Note: the PDK is modified. The flow below ran on ASAP7 with modified .lib files, in which the cells' delays, pin capacitances and power were randomly rescaled. The results are therefore not those of the original ASAP7. The other PDK files (.lef, .gds, wire RC) are unchanged.

<file path="src/rtl/alarm_time_keeper.sv">
// alarm_time_keeper
//   Timebase and time/alarm register block for the alarm clock display driver.
//   Divides clk down to seconds, keeps 24-hour BCD HH:MM time, and lets the
//   user set the time or the alarm using the hour/minute buttons.
//
// Ports
//   clk           system clock, rising edge
//   rst_n         asynchronous active-low reset
//   set_time      level, time-set mode (halts running time)
//   set_alarm     level, alarm-set mode (ignored while set_time is high)
//   inc_hr        button, +1 hour to the selected register on its rising edge
//   inc_min       button, +1 minute to the selected register on its rising edge
//   current_time  BCD {H10,H1,M10,M1}
//   alarm_time    BCD {H10,H1,M10,M1}
//   one_minute    one-cycle pulse, the cycle after current_time rolls a minute
//   sec_tick      one-cycle pulse per elapsed second
module alarm_time_keeper #(
    parameter int unsigned CLKS_PER_SEC = 50000000
) (
    input  logic        clk,
    input  logic        rst_n,
    input  logic        set_time,
    input  logic        set_alarm,
    input  logic        inc_hr,
    input  logic        inc_min,
    output logic [15:0] current_time,
    output logic [15:0] alarm_time,
    output logic        one_minute,
    output logic        sec_tick
);

    localparam int unsigned PW = (CLKS_PER_SEC > 1) ? $clog2(CLKS_PER_SEC) : 1;
    localparam logic [PW-1:0] PRE_LAST = PW'(CLKS_PER_SEC - 1);

    logic [PW-1:0] prescaler;
    logic [5:0]    seconds;
    logic          inc_hr_q;
    logic          inc_min_q;
    logic          roll_pend;

    logic hr_rise;
    logic min_rise;
    logic pre_wrap;
    logic min_roll;

    // BCD minutes +1, 59 -> 00 (no carry out)
    function automatic logic [7:0] next_min(input logic [7:0] m);
        if (m[3:0] == 4'd9)
            return (m[7:4] == 4'd5) ? 8'h00 : {m[7:4] + 4'd1, 4'd0};
        else
            return {m[7:4], m[3:0] + 4'd1};
    endfunction

    // BCD hours +1, 23 -> 00
    function automatic logic [7:0] next_hr(input logic [7:0] h);
        if (h == 8'h23)
            return 8'h00;
        else if (h[3:0] == 4'd9)
            return {h[7:4] + 4'd1, 4'd0};
        else
            return {h[7:4], h[3:0] + 4'd1};
    endfunction

    // Button edit: independent hour and minute steps, minutes never carry
    function automatic logic [15:0] edit(input logic [15:0] t, input logic hr, input logic mn);
        return {hr ? next_hr(t[15:8]) : t[15:8], mn ? next_min(t[7:0]) : t[7:0]};
    endfunction

    always_comb begin
        hr_rise  = inc_hr & ~inc_hr_q;
        min_rise = inc_min & ~inc_min_q;
        pre_wrap = (prescaler == PRE_LAST);
        min_roll = pre_wrap && (seconds == 6'd59);
    end

    always_ff @(posedge clk or negedge rst_n) begin
        if (!rst_n) begin
            prescaler    <= '0;
            seconds      <= '0;
            inc_hr_q     <= 1'b0;
            inc_min_q    <= 1'b0;
            roll_pend    <= 1'b0;
            current_time <= '0;
            alarm_time   <= '0;
            one_minute   <= 1'b0;
            sec_tick     <= 1'b0;
        end else begin
            inc_hr_q  <= inc_hr;
            inc_min_q <= inc_min;
            if (set_time) begin
                prescaler    <= '0;
                seconds      <= '0;
                sec_tick     <= 1'b0;
                one_minute   <= 1'b0;
                roll_pend    <= 1'b0;
                current_time <= edit(current_time, hr_rise, min_rise);
            end else begin
                prescaler <= pre_wrap ? '0 : prescaler + 1'b1;
                sec_tick  <= pre_wrap;
                if (pre_wrap)
                    seconds <= (seconds == 6'd59) ? 6'd0 : seconds + 6'd1;
                // one_minute trails the time update by one cycle via roll_pend
                roll_pend  <= min_roll;
                one_minute <= roll_pend;
                if (min_roll)
                    current_time <= {(current_time[7:0] == 8'h59) ? next_hr(current_time[15:8])
                                                                  : current_time[15:8],
                                     next_min(current_time[7:0])};
                if (set_alarm)
                    alarm_time <= edit(alarm_time, hr_rise, min_rise);
            end
        end
    end

endmodule

</file>
<file path="config.mk">
export PLATFORM = asap7
export DESIGN_NAME = alarm_time_keeper
export DESIGN_NICKNAME = d
export VERILOG_FILES = /design/src/rtl/alarm_time_keeper.sv
export SDC_FILE = /design/constraint.sdc
export NUM_CORES = 1
export LEC_CHECK = 0
export BUFFER_PORTS_ARGS = -buffer_cell BUFx2_ASAP7_75t_R
export CAP_MARGIN = 20
export CORE_UTILIZATION = 60
export CORNER = TC
export CTS_CLUSTER_SIZE = 28
export DETAILED_ROUTE_END_ITERATION = 8
export GPL_TIMING_DRIVEN = 0
export PLACE_DENSITY = 0.82
export SETUP_SLACK_MARGIN = 10.0
export SLEW_MARGIN = 20
export SYNTH_ARGS = -nofsm -noshare
export SYNTH_HDL_FRONTEND = slang
export SYNTH_SLANG_ARGS = --single-unit
export TC_NLDM_LIB_FILES = /design/modified/asap7sc7p5t_AO_RVT_TT_nldm_211120.lib /design/modified/asap7sc7p5t_INVBUF_RVT_TT_nldm_220122.lib /design/modified/asap7sc7p5t_OA_RVT_TT_nldm_211120.lib /design/modified/asap7sc7p5t_SIMPLE_RVT_TT_nldm_211120.lib /design/modified/asap7sc7p5t_SEQ_RVT_TT_nldm_220123.lib
</file>
<file path="constraint.sdc">
# times in ps, capacitances in fF
create_clock -name clk -period 475 [get_ports clk]
set_clock_uncertainty 10 [all_clocks]
set_input_delay 47.5 -clock clk [delete_from_list [all_inputs] [get_ports clk]]
set_output_delay 47.5 -clock clk [all_outputs]
set_load 2 [all_outputs]
</file>
<file path="asap7_excerpts/config.mk">
# Some lines of asap7/config.mk
# The design's config.mk overrides what is set with ?=.
export DONT_USE_CELLS          = *x1p*_ASAP7* *xp*_ASAP7*
export DONT_USE_CELLS          += SDF* ICG*
export IO_PLACER_H             ?= M4
export IO_PLACER_V             ?= M5
export MIN_ROUTING_LAYER       ?= M2
export MIN_CLK_ROUTING_LAYER   ?= M4
export MAX_ROUTING_LAYER       ?= M7
</file>
<file path="asap7_excerpts/tech.lef">
# Some lines of asap7/lef/asap7_tech_1x_201209.lef
LAYER M1
  TYPE ROUTING ;
  DIRECTION VERTICAL ;
  PITCH 0.036 ;
  WIDTH 0.018 ;
END M1
LAYER M2
  TYPE ROUTING ;
  DIRECTION HORIZONTAL ;
  WIDTH 0.018 ;
  PITCH 0.045 0.036 ;
END M2
LAYER M3
  TYPE ROUTING ;
  DIRECTION VERTICAL ;
  PITCH 0.036 ;
  WIDTH 0.018 ;
END M3
LAYER M4
  TYPE ROUTING ;
  DIRECTION HORIZONTAL ;
  PITCH 0.048 ;
  WIDTH 0.024 ;
END M4
LAYER M5
  TYPE ROUTING ;
  DIRECTION VERTICAL ;
  PITCH 0.048 ;
  WIDTH 0.024 ;
END M5
LAYER M6
  TYPE ROUTING ;
  DIRECTION HORIZONTAL ;
  PITCH 0.064 ;
  WIDTH 0.032 ;
END M6
LAYER M7
  TYPE ROUTING ;
  DIRECTION VERTICAL ;
  PITCH 0.064 ;
  WIDTH 0.032 ;
  TYPE ROUTING ;
  DIRECTION VERTICAL ;
END M7
# Some lines of asap7/lef/asap7sc7p5t_28_R_1x_220121a.lef
SITE asap7sc7p5t
  CLASS CORE ;
  SIZE 0.054 BY 0.270 ;
END asap7sc7p5t
</file>
<file path="asap7_excerpts/setRC.tcl">
# Some lines of asap7/setRC.tcl
# kohm/um and fF/um, for estimates until the routed wires are extracted.
set_layer_rc -layer M2 -resistance 4.62311E-02 -capacitance 1.84542E-01
set_layer_rc -layer M3 -resistance 3.63251E-02 -capacitance 1.53955E-01
set_layer_rc -layer M4 -resistance 2.03083E-02 -capacitance 1.89434E-01
set_layer_rc -layer M5 -resistance 1.93005E-02 -capacitance 1.71593E-01
set_layer_rc -layer M6 -resistance 1.18619E-02 -capacitance 1.76146E-01
set_layer_rc -layer M7 -resistance 1.25311E-02 -capacitance 1.47030E-01
set_wire_rc -signal -resistance 3.23151E-02 -capacitance 1.73323E-01
set_wire_rc -clock -resistance 5.13971E-02 -capacitance 1.44549E-01
</file>
<file path="asap7_excerpts/modified/cells.lib">
/* Modified .lib (not the original ASAP7 values) */
/* Excerpt of the modified library that the flow read. Cells: for some kinds of gate, the type with
   the most total area after synthesis of the first run. Some cells of the worst setup path after
   layout of the first run are included. Delay tables are given for some arcs of that path, cut to
   the rows and columns near its slews and loads. Of an arc's conditions, only those that set its
   delay on the path are kept. Further tables are examples, with their first few index points only.
   Units and nominal conditions, the same in each file, are given once. Other cells, attributes and
   tables are omitted. */
/* /design/modified/asap7sc7p5t_AO_RVT_TT_nldm_211120.lib (modified) */
library (asap7sc7p5t_AO_RVT_TT_nldm_211120) {
  delay_model : table_lookup;
  capacitive_load_unit (1,ff);
  leakage_power_unit : "1pW";
  time_unit : "1ps";
  voltage_unit : "1V";
  nom_voltage : 0.7;
  lu_table_template (delay_template_7x7_x1) {
    variable_1 : input_net_transition;
    variable_2 : total_output_net_capacitance;
  }
  cell (AO21x1_ASAP7_75t_R) {
    area : 0.08748;
    leakage_power () {
      value : 135.893;
    }
    pin (Y) {
      direction : output;
      function : "(A1 * A2) + (B)";
      timing () {
        related_pin : "A1";
        timing_sense : positive_unate;
        timing_type : combinational;
        cell_rise (delay_template_7x7_x1) {
          index_1 ("5, 10, 20");
          index_2 ("0.72, 1.44, 2.88");
          values ( \
            "11.4434, 13.6894, 17.7707", \
            "12.2038, 14.4487, 18.5263", \
            "13.6005, 15.8478, 19.9337" \
          );
        }
      }
    }
    pin (A1) {
      direction : input;
      capacitance : 0.756194;
      rise_capacitance : 0.756194;
      fall_capacitance : 0.744571;
    }
    pin (A2) {
      direction : input;
      capacitance : 0.775227;
      rise_capacitance : 0.775227;
      fall_capacitance : 0.77467;
    }
    pin (B) {
      direction : input;
      capacitance : 0.776202;
      rise_capacitance : 0.767734;
      fall_capacitance : 0.776202;
    }
  }
}
/* /design/modified/asap7sc7p5t_INVBUF_RVT_TT_nldm_220122.lib (modified) */
library (asap7sc7p5t_INVBUF_RVT_TT_nldm_211120) {
  lu_table_template (delay_template_7x7_x1) {
    variable_1 : input_net_transition;
    variable_2 : total_output_net_capacitance;
  }
  power_lut_template (power_template_7x7_x1) {
    variable_1 : input_transition_time;
    variable_2 : total_output_net_capacitance;
  }
  cell (BUFx2_ASAP7_75t_R) {
    area : 0.0729;
    leakage_power () {
      value : 147.34;
    }
    pin (Y) {
      direction : output;
      function : "A";
    }
    pin (A) {
      direction : input;
      capacitance : 0.603735;
      rise_capacitance : 0.603735;
      fall_capacitance : 0.60368;
    }
  }
  cell (BUFx6f_ASAP7_75t_R) {
    area : 0.1458;
    pin (Y) {
      direction : output;
      function : "A";
      timing () {
        related_pin : "A";
        timing_sense : positive_unate;
        timing_type : combinational;
        cell_fall (delay_template_7x7_x1) {
          index_1 ("10, 20, 40");
          index_2 ("5.76, 11.52");
          values ( \
            "15.3509, 18.2518", \
            "18.0788, 20.98", \
            "22.7938, 25.7958" \
          );
        }
      }
    }
    pin (A) {
      direction : input;
      capacitance : 1.35924;
      rise_capacitance : 1.35791;
      fall_capacitance : 1.35924;
    }
  }
  cell (INVx1_ASAP7_75t_R) {
    area : 0.04374;
    leakage_power () {
      value : 63.4369;
    }
    pin (Y) {
      direction : output;
      function : "!A";
      timing () {
        related_pin : "A";
        timing_sense : negative_unate;
        timing_type : combinational;
        cell_rise (delay_template_7x7_x1) {
          index_1 ("5, 10");
          index_2 ("0.72, 1.44");
          values ( \
            "7.39065, 10.5301", \
            "9.30832, 12.429" \
          );
        }
      }
      internal_power () {
        related_pin : "A";
        rise_power (power_template_7x7_x1) {
          index_1 ("5, 10, 20");
          index_2 ("0.72, 1.44, 2.88");
          values ( \
            "0.137381, 0.140975, 0.143404", \
            "0.131348, 0.134739, 0.135777", \
            "0.129232, 0.131376, 0.135637" \
          );
        }
      }
    }
    pin (A) {
      direction : input;
      capacitance : 0.737714;
      rise_capacitance : 0.737714;
      fall_capacitance : 0.73738;
    }
  }
}
/* /design/modified/asap7sc7p5t_OA_RVT_TT_nldm_211120.lib (modified) */
library (asap7sc7p5t_OA_RVT_TT_nldm_211120) {
  lu_table_template (delay_template_7x7_x1) {
    variable_1 : input_net_transition;
    variable_2 : total_output_net_capacitance;
  }
  cell (OAI21x1_ASAP7_75t_R) {
    area : 0.11664;
    leakage_power () {
      value : 96.6586;
    }
    pin (Y) {
      direction : output;
      function : "(!A1 * !A2) + (!B)";
      timing () {
        related_pin : "A1";
        timing_sense : negative_unate;
        timing_type : combinational;
        cell_rise (delay_template_7x7_x1) {
          index_1 ("5, 10, 20");
          index_2 ("0.72, 1.44, 2.88");
          values ( \
            "11.6747, 14.895, 21.286", \
            "13.3889, 16.6415, 23.0729", \
            "16.9446, 20.366, 26.8198" \
          );
        }
      }
    }
    pin (A1) {
      direction : input;
      capacitance : 1.30151;
      rise_capacitance : 1.30151;
      fall_capacitance : 1.28355;
    }
    pin (A2) {
      direction : input;
      capacitance : 1.11442;
      rise_capacitance : 1.11442;
      fall_capacitance : 1.11433;
    }
    pin (B) {
      direction : input;
      capacitance : 1.46331;
      rise_capacitance : 1.4608;
      fall_capacitance : 1.46331;
    }
  }
}
/* /design/modified/asap7sc7p5t_SIMPLE_RVT_TT_nldm_211120.lib (modified) */
library (asap7sc7p5t_SIMPLE_RVT_TT_nldm_211120) {
  lu_table_template (delay_template_7x7_x1) {
    variable_1 : input_net_transition;
    variable_2 : total_output_net_capacitance;
  }
  power_lut_template (power_template_7x7_x1) {
    variable_1 : input_transition_time;
    variable_2 : total_output_net_capacitance;
  }
  cell (AND2x4_ASAP7_75t_R) {
    area : 0.1458;
    pin (Y) {
      direction : output;
      function : "(A * B)";
      timing () {
        related_pin : "B";
        timing_sense : positive_unate;
        timing_type : combinational;
        cell_rise (delay_template_7x7_x1) {
          index_1 ("10, 20, 40, 80");
          index_2 ("2.88, 5.76");
          values ( \
            "15.5378, 18.2945", \
            "18.0004, 20.7501", \
            "21.7699, 24.5885", \
            "26.7767, 29.6232" \
          );
        }
      }
    }
    pin (A) {
      direction : input;
      capacitance : 1.38081;
      rise_capacitance : 1.38081;
      fall_capacitance : 1.35019;
    }
    pin (B) {
      direction : input;
      capacitance : 1.33166;
      rise_capacitance : 1.33036;
      fall_capacitance : 1.33166;
    }
  }
  cell (AND3x1_ASAP7_75t_R) {
    area : 0.08748;
    leakage_power () {
      value : 79.6004;
    }
    pin (Y) {
      direction : output;
      function : "(A * B * C)";
      internal_power () {
        related_pin : "C";
        rise_power (power_template_7x7_x1) {
          index_1 ("5, 10");
          index_2 ("0.72, 1.44");
          values ( \
            "0.0807658, 0.084289", \
            "0.0781099, 0.0814716" \
          );
        }
      }
    }
    pin (A) {
      direction : input;
      capacitance : 0.796169;
      rise_capacitance : 0.795288;
      fall_capacitance : 0.796169;
    }
    pin (B) {
      direction : input;
      capacitance : 0.74657;
      rise_capacitance : 0.74657;
      fall_capacitance : 0.730486;
    }
    pin (C) {
      direction : input;
      capacitance : 0.745591;
      rise_capacitance : 0.745591;
      fall_capacitance : 0.728024;
    }
  }
  cell (NAND2x1_ASAP7_75t_R) {
    area : 0.08748;
    leakage_power () {
      value : 111.307;
    }
    pin (Y) {
      direction : output;
      function : "(!A) + (!B)";
      timing () {
        related_pin : "A";
        timing_sense : negative_unate;
        timing_type : combinational;
        cell_rise (delay_template_7x7_x1) {
          index_1 ("5, 10, 20");
          index_2 ("0.72, 1.44, 2.88");
          values ( \
            "7.26397, 9.33891, 13.386", \
            "8.46475, 10.6078, 14.6413", \
            "11.0255, 13.1281, 17.2117" \
          );
        }
      }
    }
    pin (A) {
      direction : input;
      capacitance : 1.45557;
      rise_capacitance : 1.45557;
      fall_capacitance : 1.40234;
    }
    pin (B) {
      direction : input;
      capacitance : 1.45579;
      rise_capacitance : 1.4536;
      fall_capacitance : 1.45579;
    }
  }
  cell (NOR2x1_ASAP7_75t_R) {
    area : 0.08748;
    leakage_power () {
      value : 121.453;
    }
    pin (Y) {
      direction : output;
      function : "(!A * !B)";
      timing () {
        related_pin : "A";
        timing_sense : negative_unate;
        timing_type : combinational;
        cell_rise (delay_template_7x7_x1) {
          index_1 ("5, 10, 20");
          index_2 ("0.72, 1.44, 2.88");
          values ( \
            "8.64141, 11.2537, 16.3999", \
            "10.0414, 12.6743, 17.8473", \
            "12.2642, 15.1939, 20.3946" \
          );
        }
      }
    }
    pin (A) {
      direction : input;
      capacitance : 1.16158;
      rise_capacitance : 1.11794;
      fall_capacitance : 1.16158;
    }
    pin (B) {
      direction : input;
      capacitance : 1.17993;
      rise_capacitance : 1.17993;
      fall_capacitance : 1.17706;
    }
  }
  cell (OR3x1_ASAP7_75t_R) {
    area : 0.08748;
    leakage_power () {
      value : 90.8836;
    }
    pin (Y) {
      direction : output;
      function : "(A) + (B) + (C)";
    }
    pin (A) {
      direction : input;
      capacitance : 0.834028;
      rise_capacitance : 0.834028;
      fall_capacitance : 0.831071;
    }
    pin (B) {
      direction : input;
      capacitance : 0.779817;
      rise_capacitance : 0.763858;
      fall_capacitance : 0.779817;
    }
    pin (C) {
      direction : input;
      capacitance : 0.780221;
      rise_capacitance : 0.762772;
      fall_capacitance : 0.780221;
    }
  }
  cell (OR4x2_ASAP7_75t_R) {
    area : 0.11664;
    pin (Y) {
      direction : output;
      function : "(A) + (B) + (C) + (D)";
      timing () {
        related_pin : "B";
        timing_sense : positive_unate;
        timing_type : combinational;
        cell_fall (delay_template_7x7_x1) {
          index_1 ("5, 10, 20");
          index_2 ("5.76, 11.52");
          values ( \
            "54.1269, 65.8563", \
            "55.149, 66.9174", \
            "57.2706, 69.0392" \
          );
        }
      }
    }
    pin (A) {
      direction : input;
      capacitance : 0.837895;
      rise_capacitance : 0.837895;
      fall_capacitance : 0.836464;
    }
    pin (B) {
      direction : input;
      capacitance : 0.777724;
      rise_capacitance : 0.7612;
      fall_capacitance : 0.777724;
    }
    pin (C) {
      direction : input;
      capacitance : 0.773137;
      rise_capacitance : 0.757092;
      fall_capacitance : 0.773137;
    }
    pin (D) {
      direction : input;
      capacitance : 0.797691;
      rise_capacitance : 0.780343;
      fall_capacitance : 0.797691;
    }
  }
  cell (TIEHIx1_ASAP7_75t_R) {
    area : 0.04374;
    leakage_power () {
      value : 0.850528;
    }
    pin (H) {
      direction : output;
      function : "1";
    }
  }
  cell (XNOR2x1_ASAP7_75t_R) {
    area : 0.17496;
    pin (Y) {
      direction : output;
      function : "(A * B) + (!A * !B)";
      timing () {
        related_pin : "B";
        timing_sense : negative_unate;
        timing_type : combinational;
        when : "!A";
        cell_rise (delay_template_7x7_x1) {
          index_1 ("10, 20, 40");
          index_2 ("1.44, 2.88, 5.76");
          values ( \
            "15.294, 21.3328, 33.22", \
            "18.1246, 24.1607, 36.1074", \
            "22.5333, 29.4973, 41.718" \
          );
        }
      }
    }
    pin (A) {
      direction : input;
      capacitance : 1.79308;
      rise_capacitance : 1.7539;
      fall_capacitance : 1.79308;
    }
    pin (B) {
      direction : input;
      capacitance : 1.78929;
      rise_capacitance : 1.77642;
      fall_capacitance : 1.78929;
    }
  }
  cell (XNOR2x2_ASAP7_75t_R) {
    area : 0.16038;
    leakage_power () {
      value : 293.306;
    }
    pin (Y) {
      direction : output;
      function : "(A * B) + (!A * !B)";
    }
    pin (A) {
      direction : input;
      capacitance : 1.14773;
      rise_capacitance : 1.1427;
      fall_capacitance : 1.14773;
    }
    pin (B) {
      direction : input;
      capacitance : 1.10961;
      rise_capacitance : 1.10961;
      fall_capacitance : 0.986209;
    }
  }
}
/* /design/modified/asap7sc7p5t_SEQ_RVT_TT_nldm_220123.lib (modified) */
library (asap7sc7p5t_SEQ_RVT_TT_nldm_220123) {
  lu_table_template (delay_template_7x7) {
    variable_1 : input_net_transition;
    variable_2 : total_output_net_capacitance;
  }
  power_lut_template (passive_power_template_7x1) {
    variable_1 : input_transition_time;
  }
  cell (DFFASRHQNx1_ASAP7_75t_R) {
    area : 0.37908;
    leakage_power () {
      value : 225.073;
    }
    pin (QN) {
      direction : output;
      function : "IQN";
      timing () {
        related_pin : "CLK";
        timing_sense : non_unate;
        timing_type : rising_edge;
        cell_fall (delay_template_7x7) {
          index_1 ("20, 40, 80");
          index_2 ("2.88, 5.76");
          values ( \
            "59.2911, 70.3049", \
            "63.9386, 74.9557", \
            "70.6797, 81.6998" \
          );
        }
      }
    }
    pin (CLK) {
      direction : input;
      capacitance : 0.601769;
      rise_capacitance : 0.601769;
      fall_capacitance : 0.599425;
      internal_power () {
        when : "(!D * !RESETN * !SETN * !QN)";
        rise_power (passive_power_template_7x1) {
          index_1 ("5, 10, 20");
          values ( \
            "0.347118, 0.34334, 0.336996" \
          );
        }
      }
    }
    pin (D) {
      direction : input;
      capacitance : 0.730183;
      rise_capacitance : 0.730183;
      fall_capacitance : 0.726382;
    }
    pin (RESETN) {
      direction : input;
      capacitance : 0.961727;
      rise_capacitance : 0.961727;
      fall_capacitance : 0.958521;
    }
    pin (SETN) {
      direction : input;
      capacitance : 1.40329;
      rise_capacitance : 1.40041;
      fall_capacitance : 1.40329;
    }
    ff (IQN,IQNN) {
      clear : "!SETN";
      clocked_on : "CLK";
      next_state : "!D";
      preset : "!RESETN";
    }
  }
}
</file>
The following results are with the modified .lib, not the original.
# Cells and area after synthesis of the first run, for the excerpt's cell types
# synth_cells_by_type
cell_type	count	area_um2
DFFASRHQNx1	69	26.157
AND3x1	32	2.799
INVx1	59	2.581
OR3x1	28	2.449
XNOR2x2	12	1.925
AO21x1	21	1.837
NAND2x1	18	1.575
OAI21x1	11	1.283
NOR2x1	13	1.137
BUFx2	9	0.656
XNOR2x1	3	0.525
OR4x2	2	0.233
AND2x4	1	0.146
BUFx6f	1	0.146
TIEHIx1	1	0.044
other types (21)	99	11.197
total	379	54.690

# Worst setup path after layout of the first run, arc by arc
# Loads are pin plus wire capacitance. Wire resistance can move a delay away from a plain table lookup.
# layout_launch
path_kind	flip-flop to flip-flop
launch_clock_arrival_ps	53.5
# layout_path_arcs
cell_type	arc	edges	wire_delay_in_ps	in_slew_ps	output_load_fF	cell_delay_ps	t_out_ps
DFFASRHQNx1	CLK to QN	rise to fall	0.0	35.6	5.14	71.4	124.9
OR5x1	E to Y	fall to fall	0.3	45.1	0.85	52.0	177.3
BUFx3	A to Y	fall to fall	0.1	16.6	6.95	21.4	198.7
OR4x1	C to Y	fall to fall	0.4	16.3	1.62	42.2	241.3
BUFx6f	A to Y	fall to fall	0.2	20.7	8.24	19.2	260.7
OR4x2	B to Y	fall to fall	0.7	11.8	6.77	57.3	318.7
OR3x1	C to Y	fall to fall	0.8	36.5	2.91	42.9	362.4
XNOR2x1	B to Y	fall to rise	0.3	27.0	1.64	20.5	383.2
AND2x4	B to Y	rise to rise	0.2	26.1	0.82	17.2	400.6
# layout_path_end
t_arrival_ps	400.6
t_required_ps	502.6
path_slack_ps	101.9

The following results are with the modified .lib, not the original.
==> results of run 1 <==
cell usage after synthesis:
master       instances  area [µm²]
AND2x2              10       0.875
AND2x4               1       0.146
AND3x1              32        2.80
AND4x1              10        1.02
AND5x1               4       0.467
AO21x1              21        1.84
AO221x1              4       0.583
AO222x2              1       0.175
AO22x1               2       0.262
AO32x1               2       0.233
AOI211x1             2       0.350
AOI21x1              5       0.583
BUFx2                9       0.656
BUFx3                2       0.175
BUFx6f               1       0.146
DFFASRHQNx1         69        26.2
INVx1               59        2.58
NAND2x1             18        1.57
NAND3x1              1       0.160
NOR2x1              13        1.14
NOR3x1               4       0.642
OA211x2              8       0.933
OA21x2              10        1.02
OAI21x1             11        1.28
OAI22x1              3       0.437
OR2x2                7       0.612
OR2x4                2       0.233
OR3x1               28        2.45
OR3x2                1       0.102
OR4x1               17        1.74
OR4x2                2       0.233
OR5x1                1       0.117
TIEHIx1              1      0.0437
XNOR2x1              3       0.525
XNOR2x2             12        1.92
XOR2x2               3       0.481
worst min-delay path: cells and delay by family:
kind                   cells  cell delay [ps]
buffers and inverters      3               42
layout make-up:
class,count,area [µm²],share of cell area [%]
timing repair buffer,46,3.73,5.74
tie,69,3.02,4.64
tap,70,2.04,3.14
buffer,12,0.977,1.50
multi-input combinational,238,24.9,38.3
inverter,59,2.58,3.97
sequential,69,26.2,40.2
clock inverter,5,0.496,0.762
clock buffer,11,1.09,1.68
where the power goes:
part | internal (mW) | switching, mW
sequential | 0.207 | 0.0348
combinational | 0.0741 | 0.108
clock | 0.0457 | 0.0818
total | 0.327 | 0.224
metal layers:
metal  wire length, µm  global-route usage (%)  part of all wire (%)
M7                   0                       0                     0
M6                   0                       0                     0
M5                  33                    2.96                   3.5
M4                  75                    2.20                   8.0
M3                 497                    18.3                    53
M2                 329                    19.6                    35
worst paths after layout:
kind,from,endpoint,cells past startpoint
max,prescaler[0],prescaler[25],8
min,inc_hr,inc_hr_q,3
max reg2reg,prescaler[0],prescaler[25],8
min reg2reg,roll_pend,one_minute,1
max in group asynchronous,rst_n,prescaler[9],4
min in group asynchronous,rst_n,current_time[2],3
repair_timing:
action / 4_1_cts / 5_1_grt
hold buffers: 5 / 1
endpoints found under the setup margin: 0 / 0
endpoints found under the hold margin: 32 / 3
kinds of logic (layout without fill, tap and decap cells):
kind of cell              Yosys count  after routing  share of synthesized area [%]
DFF                                69             69                           47.8
xor gates and xnor gates           18             18                           5.36
and+or+nand+nor                   151            151                           26.2
other                               1             69                         0.0800
buffers and inverters              71            133                           6.50
AOI/OAI and AO/OA                  69             69                           14.1
flip-flops by register name, indices dropped and copies added (netlist names):
signal	flops
prescaler	26
alarm_time	16
current_time	16
seconds	6
inc_hr_q	1
inc_min_q	1
one_minute	1
roll_pend	1
sec_tick	1
metrics by stage:
step / hold WS (ps) / cell area, µm² / setup WS [ps] / utilization (%)
6_report: 7.57 / 65.0 / 102 / 72.4
5_1_grt: 4.70 / 65.0 / 93.0 / 72.4
4_1_cts: 3.17 / 65.0 / 102 / 72.3
3_5_place_dp: 33.5 / 63.0 / 114 / 70.1
3_3_place_gp: 33.8 / 62.5 / 119 / 69.6
2_1_floorplan: 20.1 / 57.7 / 130 / -
==> impl_metrics.json, run 1 <==
{
  "rrSetupSlack_ps": 102,
  "cts_resized": 0,
  "crit_slowest_cell": "DFFASRHQNx1",
  "drv_cap": 0,
  "io_pins": 40,
  "antenna_cells": 0,
  "avgViaCountPerCell": 6.73,
  "p_total_uw": 551,
  "power-per-cell-area_nw_per_um2": 8470,
  "cp-start-kind": "flip-flop",
  "crit_path_end_kind": "flip-flop",
  "io_buffers": 39,
  "dp_hpwl_um": 700,
  "syn-cell-area_um2": 54.7,
  "grt_pass1_vias": 3659,
  "synthCells": 379,
  "final_cells": 579,
  "dieArea_um2": 133,
  "cp_cell_sequence": "OR5x1 > BUFx3 > OR4x1 > BUFx6f > OR4x2 > OR3x1 > XNOR2x1 > AND2x4",
  "seq_area_frac_synth_pct": 47.8,
  "start_util_pct": 60.9,
  "cts_htree_levels": 3,
  "drc": 0,
  "synth_cell_types": 36,
  "hold_path.class": "in2reg",
  "finalCritPeriodShare_pct": 78.5,
  "area_growth_syn_to_layout_pct": 18.9,
  "gp_congestion": 0.611,
  "final_cell_mix": "DFFASRHQNx1, TIEHIx1, BUFx2",
  "die_y_um": 11.5,
  "hold_viol": 0,
  "slew_violations": 0,
  "p_leak_nw": 44.2,
  "core-area_um2": 89.8,
  "grt_pass1_wl_um": 1580,
  "antenna_left": 0,
  "fin_crit_ps": 373,
  "clock_latency_ps": 56,
  "track_usage_pct": 8.79,
  "wl_per_cell_um": 1.62,
  "avgSynthCellArea_um2": 0.144,
  "cts_tree": "built",
  "ys_ff_latch": 69,
  "drt_iter0_markers": 130,
  "worstPathArrival_ps": 401,
  "place_inst": 557,
  "grt_overflow": 0,
  "n_fill_cell": 449,
  "worst_slew_pin_slew_ps": 109,
  "crit_fanout": 8,
  "finalSetupTns_ps": 0,
  "cts-buffers-inserted": 9,
  "cts_root_buf": "BUFx2",
  "wl_um": 936,
  "rows": 35,
  "die_x_um": 11.5,
  "num_vias": 3897,
  "relSlewSlack_pct": 65.9,
  "cp.required_ps": 503,
  "first_pass_iters": 3,
  "outcome": "finished clean",
  "ys_warn_count": 1,
  "cts_setup_buffers": 0,
  "critPathKind": "reg2reg",
  "crit_family": "simple AND/OR/NAND/NOR gates",
  "setup_violations": 0,
  "slowest_delay_ps": 71,
  "clk_path_buf_depth": 2,
  "grt_setup_unrepaired": "false",
  "ir_worst_vdd_uv": 3140,
  "fin_nets": 510,
  "drive_above_1_share_pct": 25.7,
  "fmax_mhz": 2680,
  "grt_max_degree": 40,
  "cts.clk_slew.worst_paths_ps": 39,
  "clkSinkCount": 69,
  "worst-path-buf-inv": 2
}
(Power assumes the default switching activity.)
==> run 2, diff against run 1 <==
CORE_UTILIZATION = 54   (was 60)
PLACE_DENSITY = 0.78   (was 0.82)
clock period = 300 ps   (was 475 ps; I/O delays follow)
The following results are with the modified .lib, not the original.
==> run 2 against run 1 <==
  * The run now ends with negative setup slack unresolved
  * Clock power increased by 34%
  * First-iteration DRC count grew 20%
  * Global-route usage hardly changed
  * Critical path type unchanged
  * Largest cell class unchanged
  * Highest routed layer unchanged
==> impl_metrics.json, run 2 (same netlist as run 1, synthesis figures left out) <==
{
  "outcome": "finished, violations left",
  "violations": "negative setup slack",
  "fmax_mhz": 3050,
  "core-area_um2": 97.1,
  "seq_power_share_pct": 44.5,
  "setup_violations": 16,
  "p_int_uw": 508,
  "drt_iter0_markers": 156,
  "drive_above_1_share_pct": 34.5,
  "slowest_delay_ps": 56,
  "pwr-share-clk_pct": 20.0,
  "clk_path_buf_depth": 2,
  "antenna_left": 0,
  "die_y_um": 12.1,
  "grt_setup_unrepaired": "true",
  "hold_path.class": "in2reg",
  "dp_hpwl_um": 699,
  "crit_fanout": 5,
  "grt_overflow": 0,
  "first_pass_iters": 4,
  "top_regs": "prescaler x26, alarm_time x16, current_time x16",
  "antenna_cells": 0,
  "finalSetupTns_ps": -191,
  "finalCritPeriodShare_pct": 109,
  "track_usage_pct": 8.74,
  "power_switching_uw": 345,
  "worst-path-buf-inv": 2,
  "largest_register_ffs": 26,
  "grt_pass1_vias": 3849,
  "swShare_pct": 40.4,
  "worstPathArrival_ps": 355,
  "die_x_um": 12.1,
  "drv_cap": 0,
  "drc": 0,
  "hold_ws_ps": 7.01,
  "worst_slack_ps": -27.4,
  "rows": 36,
  "wl_per_cell_um": 1.65,
  "cts.clk_slew.worst_paths_ps": 32,
  "power_frac_comb_pct": 35.5,
  "final_cells": 634,
  "cts_root_buf": "BUFx2",
  "place_inst": 559,
  "grt_pass1_wl_um": 1710,
  "cp-start-kind": "flip-flop",
  "cp_cell_sequence": "OR5x1 > BUFx3 > OR4x1 > BUFx6f > OR4x2 > OR3x1 > XNOR2x1 > AND2x4",
  "cp.required_ps": 327,
  "io_buffers": 39,
  "power-per-cell-area_nw_per_um2": 12200,
  "crit_slowest_cell": "DFFASRHQNx1",
  "cts_htree_levels": 3,
  "cts_tree": "built",
  "top_register": "prescaler",
  "relSlewSlack_pct": 55.3,
  "place_ws_ps": -52.6,
  "final_cell_mix": "DFFASRHQNx1, TIEHIx1, BUFx2",
  "critPathKind": "reg2reg",
  "grt_max_degree": 38,
  "fin_crit_ps": 327,
  "hold_viol": 0,
  "io_pins": 40,
  "area_growth_syn_to_layout_pct": 28.0,
  "clkSinkCount": 69,
  "slew_violations": 0,
  "ir_worst_vdd_uv": 5210,
  "p_total_uw": 853,
  "fin_nets": 563,
  "wl_um": 1050,
  "gp_congestion": 0.595,
  "num_vias": 4164,
  "crit_path_end_kind": "flip-flop",
  "clock_latency_ps": 52,
  "rrSetupSlack_ps": -27,
  "cts-buffers-inserted": 9,
  "dieArea_um2": 146,
  "avgViaCountPerCell": 6.57,
  "crit_family": "simple AND/OR/NAND/NOR gates",
  "p_leak_nw": 55.8,
  "start_util_pct": 56.3,
  "worst_slew_pin_slew_ps": 143
}
run 2: per-stage QoR:
stage / util (%) / instance area (µm²)
finish: 72.1 / 70.0
global route: 72.1 / 70.0
CTS: 70.5 / 68.5
detailed placement: 65.0 / 63.1
global placement: 64.6 / 62.7
floorplan: - / 57.8
run 2: what timing repair did:
action | in CTS | in global routing
gates resized for setup | 9 | 5
hold buffers | 11 | 0
pin swaps | 20 | 18
endpoints found under the hold margin | 35 | 0
setup endpoints to repair | 36 | 32
setup buffers | 32 | 16
run 2: per-layer routing:
metal  GRT usage [%]  up-vias  routed length [µm]
M7                 0        -                   0
M6                 0        0                   0
M5              3.06        0                  33
M4              1.60       40                  75
M3              18.7      231                 571
M2              19.2     2304                 366
M1                 -     1589                   -
run 2: worst paths after layout:
check | start | end | depth (start not counted)
max | prescaler[2] | prescaler[25] | 8
min | inc_min | inc_min_q | 4
max reg2reg | prescaler[2] | prescaler[25] | 8
min reg2reg | roll_pend | one_minute | 1
max in group asynchronous | rst_n | seconds[0] | 5
min in group asynchronous | rst_n | alarm_time[4] | 5
run 2: power groups by stage:
stage	Clock (mW)	Sequential, mW	Combinational [mW]
3_3_place_gp	0	0.391	0.282
4_1_cts	0.171	0.380	0.298
5_1_grt	0.178	0.383	0.317
6_report	0.170	0.380	0.303
2_1_floorplan	0	0.386	0.213
3_5_place_dp	0	0.392	0.287
run 2: final cells by class:
type	count	area (µm²)
fill	497	27.1
tap	72	2.10
tie	69	3.02
buffer	12	1.06
inverter	59	2.58
multi-input combinational	238	25.3
clock buffer	13	0.991
clock inverter	3	0.262
sequential	69	26.2
timing repair buffer	99	8.53
run 2: worst register-to-register path: cells and delay by family (launching register included):
family	cells	stage delay (ps)
simple gates	5	192
flops	1	56
buf+inv	2	34
xor+xnor	1	21
==> run 3, diff against run 2 <==
--- a/config.mk
+++ b/config.mk
@@ -21 +21,2 @@
 export TC_NLDM_LIB_FILES = /design/modified/asap7sc7p5t_AO_RVT_TT_nldm_211120.lib /design/modified/asap7sc7p5t_INVBUF_RVT_TT_nldm_220122.lib /design/modified/asap7sc7p5t_OA_RVT_TT_nldm_211120.lib /design/modified/asap7sc7p5t_SIMPLE_RVT_TT_nldm_211120.lib /design/modified/asap7sc7p5t_SEQ_RVT_TT_nldm_220123.lib
+export TNS_END_PERCENT = 5
==> constraint.sdc (replaced) <==
# times in ps, capacitances in fF
create_clock -name clk -period 300 [get_ports clk]
set_clock_uncertainty 10 [all_clocks]
set_input_delay 60 -clock clk [delete_from_list [all_inputs] [get_ports clk]]
set_output_delay 60 -clock clk [all_outputs]
set_load 2 [all_outputs]
The following results are with the modified .lib, not the original.
==> run 3 against run 2 <==
  * Hold slack improved by 4.1 ps
  * Clock power decreased by 4%
  * Utilization shrank 3.0 points
  * Sequential share of layout area increased by 1.6 points
  * Power is 1.9% lower
  * First-iteration DRC count is 4.5% lower
  * The run still ends with negative setup slack unresolved
  * Maximum frequency decreased by 1.9%
  * Largest cell class unchanged
  * Sequential power is essentially flat
  * Die area unchanged
==> impl_metrics.json, run 3 (same netlist as run 1, synthesis figures left out) <==
{
  "outcome": "finished, violations left",
  "violations": "negative setup slack",
  "hold_viol": 0,
  "first_pass_iters": 4,
  "drc": 0,
  "die_y_um": 12.1,
  "track_usage_pct": 8.17,
  "grt_overflow": 0,
  "largest_register_ffs": 26,
  "power-per-cell-area_nw_per_um2": 12500,
  "critPathKind": "reg2reg",
  "fmax_mhz": 3000,
  "rows": 36,
  "core-area_um2": 97.1,
  "top_register": "prescaler",
  "clk_path_buf_depth": 2,
  "slew_violations": 0,
  "drive_above_1_share_pct": 29.9,
  "hold_ws_ps": 11.1,
  "worst_slew_pin_slew_ps": 65.6,
  "fin_crit_ps": 334,
  "start_util_pct": 56.3,
  "cts_htree_levels": 3,
  "gp_congestion": 0.576,
  "wl_per_cell_um": 1.63,
  "wl_m4_um": 73,
  "p_leak_nw": 49.5,
  "avgViaCountPerCell": 6.67,
  "drv_cap": 0,
  "final_cells": 600,
  "clock_latency_ps": 51,
  "grt_max_degree": 37,
  "grt_pass1_vias": 3751,
  "clkSinkCount": 69,
  "die_x_um": 12.1,
  "dp_hpwl_um": 696,
  "worstPathArrival_ps": 359,
  "area_growth_syn_to_layout_pct": 22.8,
  "drt_iter0_markers": 149,
  "crit_path_end_kind": "flip-flop",
  "hold_path.class": "in2reg",
  "ir_worst_vdd_uv": 7130,
  "place_inst": 560,
  "top_regs": "prescaler x26, alarm_time x16, current_time x16",
  "setup_violations": 25,
  "cts_root_buf": "BUFx2",
  "io_pins": 40,
  "io_buffers": 39,
  "finalCritPeriodShare_pct": 111,
  "cts_tree": "built",
  "antenna_cells": 0,
  "antenna_left": 0,
  "wl_m3_um": 511,
  "wl_m2_um": 362,
  "grt_pass1_wl_um": 1630,
  "num_vias": 4001,
  "worst_slack_ps": -33.7,
  "relSlewSlack_pct": 79.5,
  "cp.required_ps": 325,
  "wl_um": 977,
  "crit_fanout": 5,
  "dieArea_um2": 146,
  "cts-buffers-inserted": 9,
  "final_cell_mix": "DFFASRHQNx1, TIEHIx1, BUFx2",
  "grt_setup_unrepaired": "true",
  "fin_nets": 530,
  "cts.clk_slew.worst_paths_ps": 34,
  "cp-start-kind": "flip-flop"
}
run 3: cell count changes in the layout (fill, tap and decap cells not counted), sizes merged:
cell,before,now
BUF,124,89
INV,62,63
run 3: area by class of cell:
type / instances / area (µm²)
Timing Repair Buffer: 66 / 5.86
Inverter: 59 / 2.61
Sequential cell: 69 / 26.2
Tie cell: 69 / 3.02
Clock inverter: 4 / 0.321
Multi-Input combinational cell: 238 / 25.2
Buffer: 12 / 1.06
Clock buffer: 11 / 0.846
Fill cell: 494 / 29.9
Tap cell: 72 / 2.10
run 3: metal layers:
metal | part of all wire (%) | GRT usage (%)
M3 | 52 | 16.9
M7 | 0 | 0
M4 | 7.5 | 1.44
M2 | 37 | 18.8
M5 | 3.1 | 2.75
M6 | 0 | 0
run 3: worst max-delay path, cell delays in order (launching register included):
cell and delay, ps:
DFFASRHQNx1 56, OR5x1 49, BUFx3 20, OR4x1 41, BUFx6f 17, OR4x2 47
OR3x1 40, XNOR2x1 20, AND2x4 17
run 3: repair_timing:
item,4_1_cts,5_1_grt
hold endpoints to repair,12,1
endpoints found under the setup margin,36,35
resized for setup,3,9
hold buffers,3,1
pin swaps,14,14
setup buffers,16,5
run 3: per-stage QoR:
stage	utilization [%]	TNS (ps)	total power, mW	setup WS [ps]	cell area [µm²]
6_report	69.2	-414	0.837	-33.7	67.2
5_1_grt	69.2	-529	0.865	-38.9	67.2
4_1_cts	68.2	-545	0.839	-40.1	66.3
3_5_place_dp	65.3	-1018	0.679	-57.1	63.4
3_3_place_gp	64.5	-911	0.671	-53.7	62.6
2_1_floorplan	-	-555	0.598	-39.5	57.7
run 3: final timing paths:
path / cells past startpoint / start / slack (ps) / endpoint
setup / recovery: 8 / prescaler[4] / -34 / prescaler[25]
hold reg to reg: 1 / roll_pend / 28 / one_minute
max in group asynchronous: 5 / rst_n / 175 / roll_pend
setup reg to reg: 8 / prescaler[4] / -34 / prescaler[25]
min in group asynchronous: 3 / rst_n / 14 / alarm_time[5]
hold / removal: 2 / inc_hr / 11 / inc_hr_q
run 3: power breakdown:
group	switching, mW	leakage, nW	internal, mW
Sequential	0.0534	8.40	0.328
Combinational	0.172	39.8	0.120
Clock	0.116	1.33	0.0481
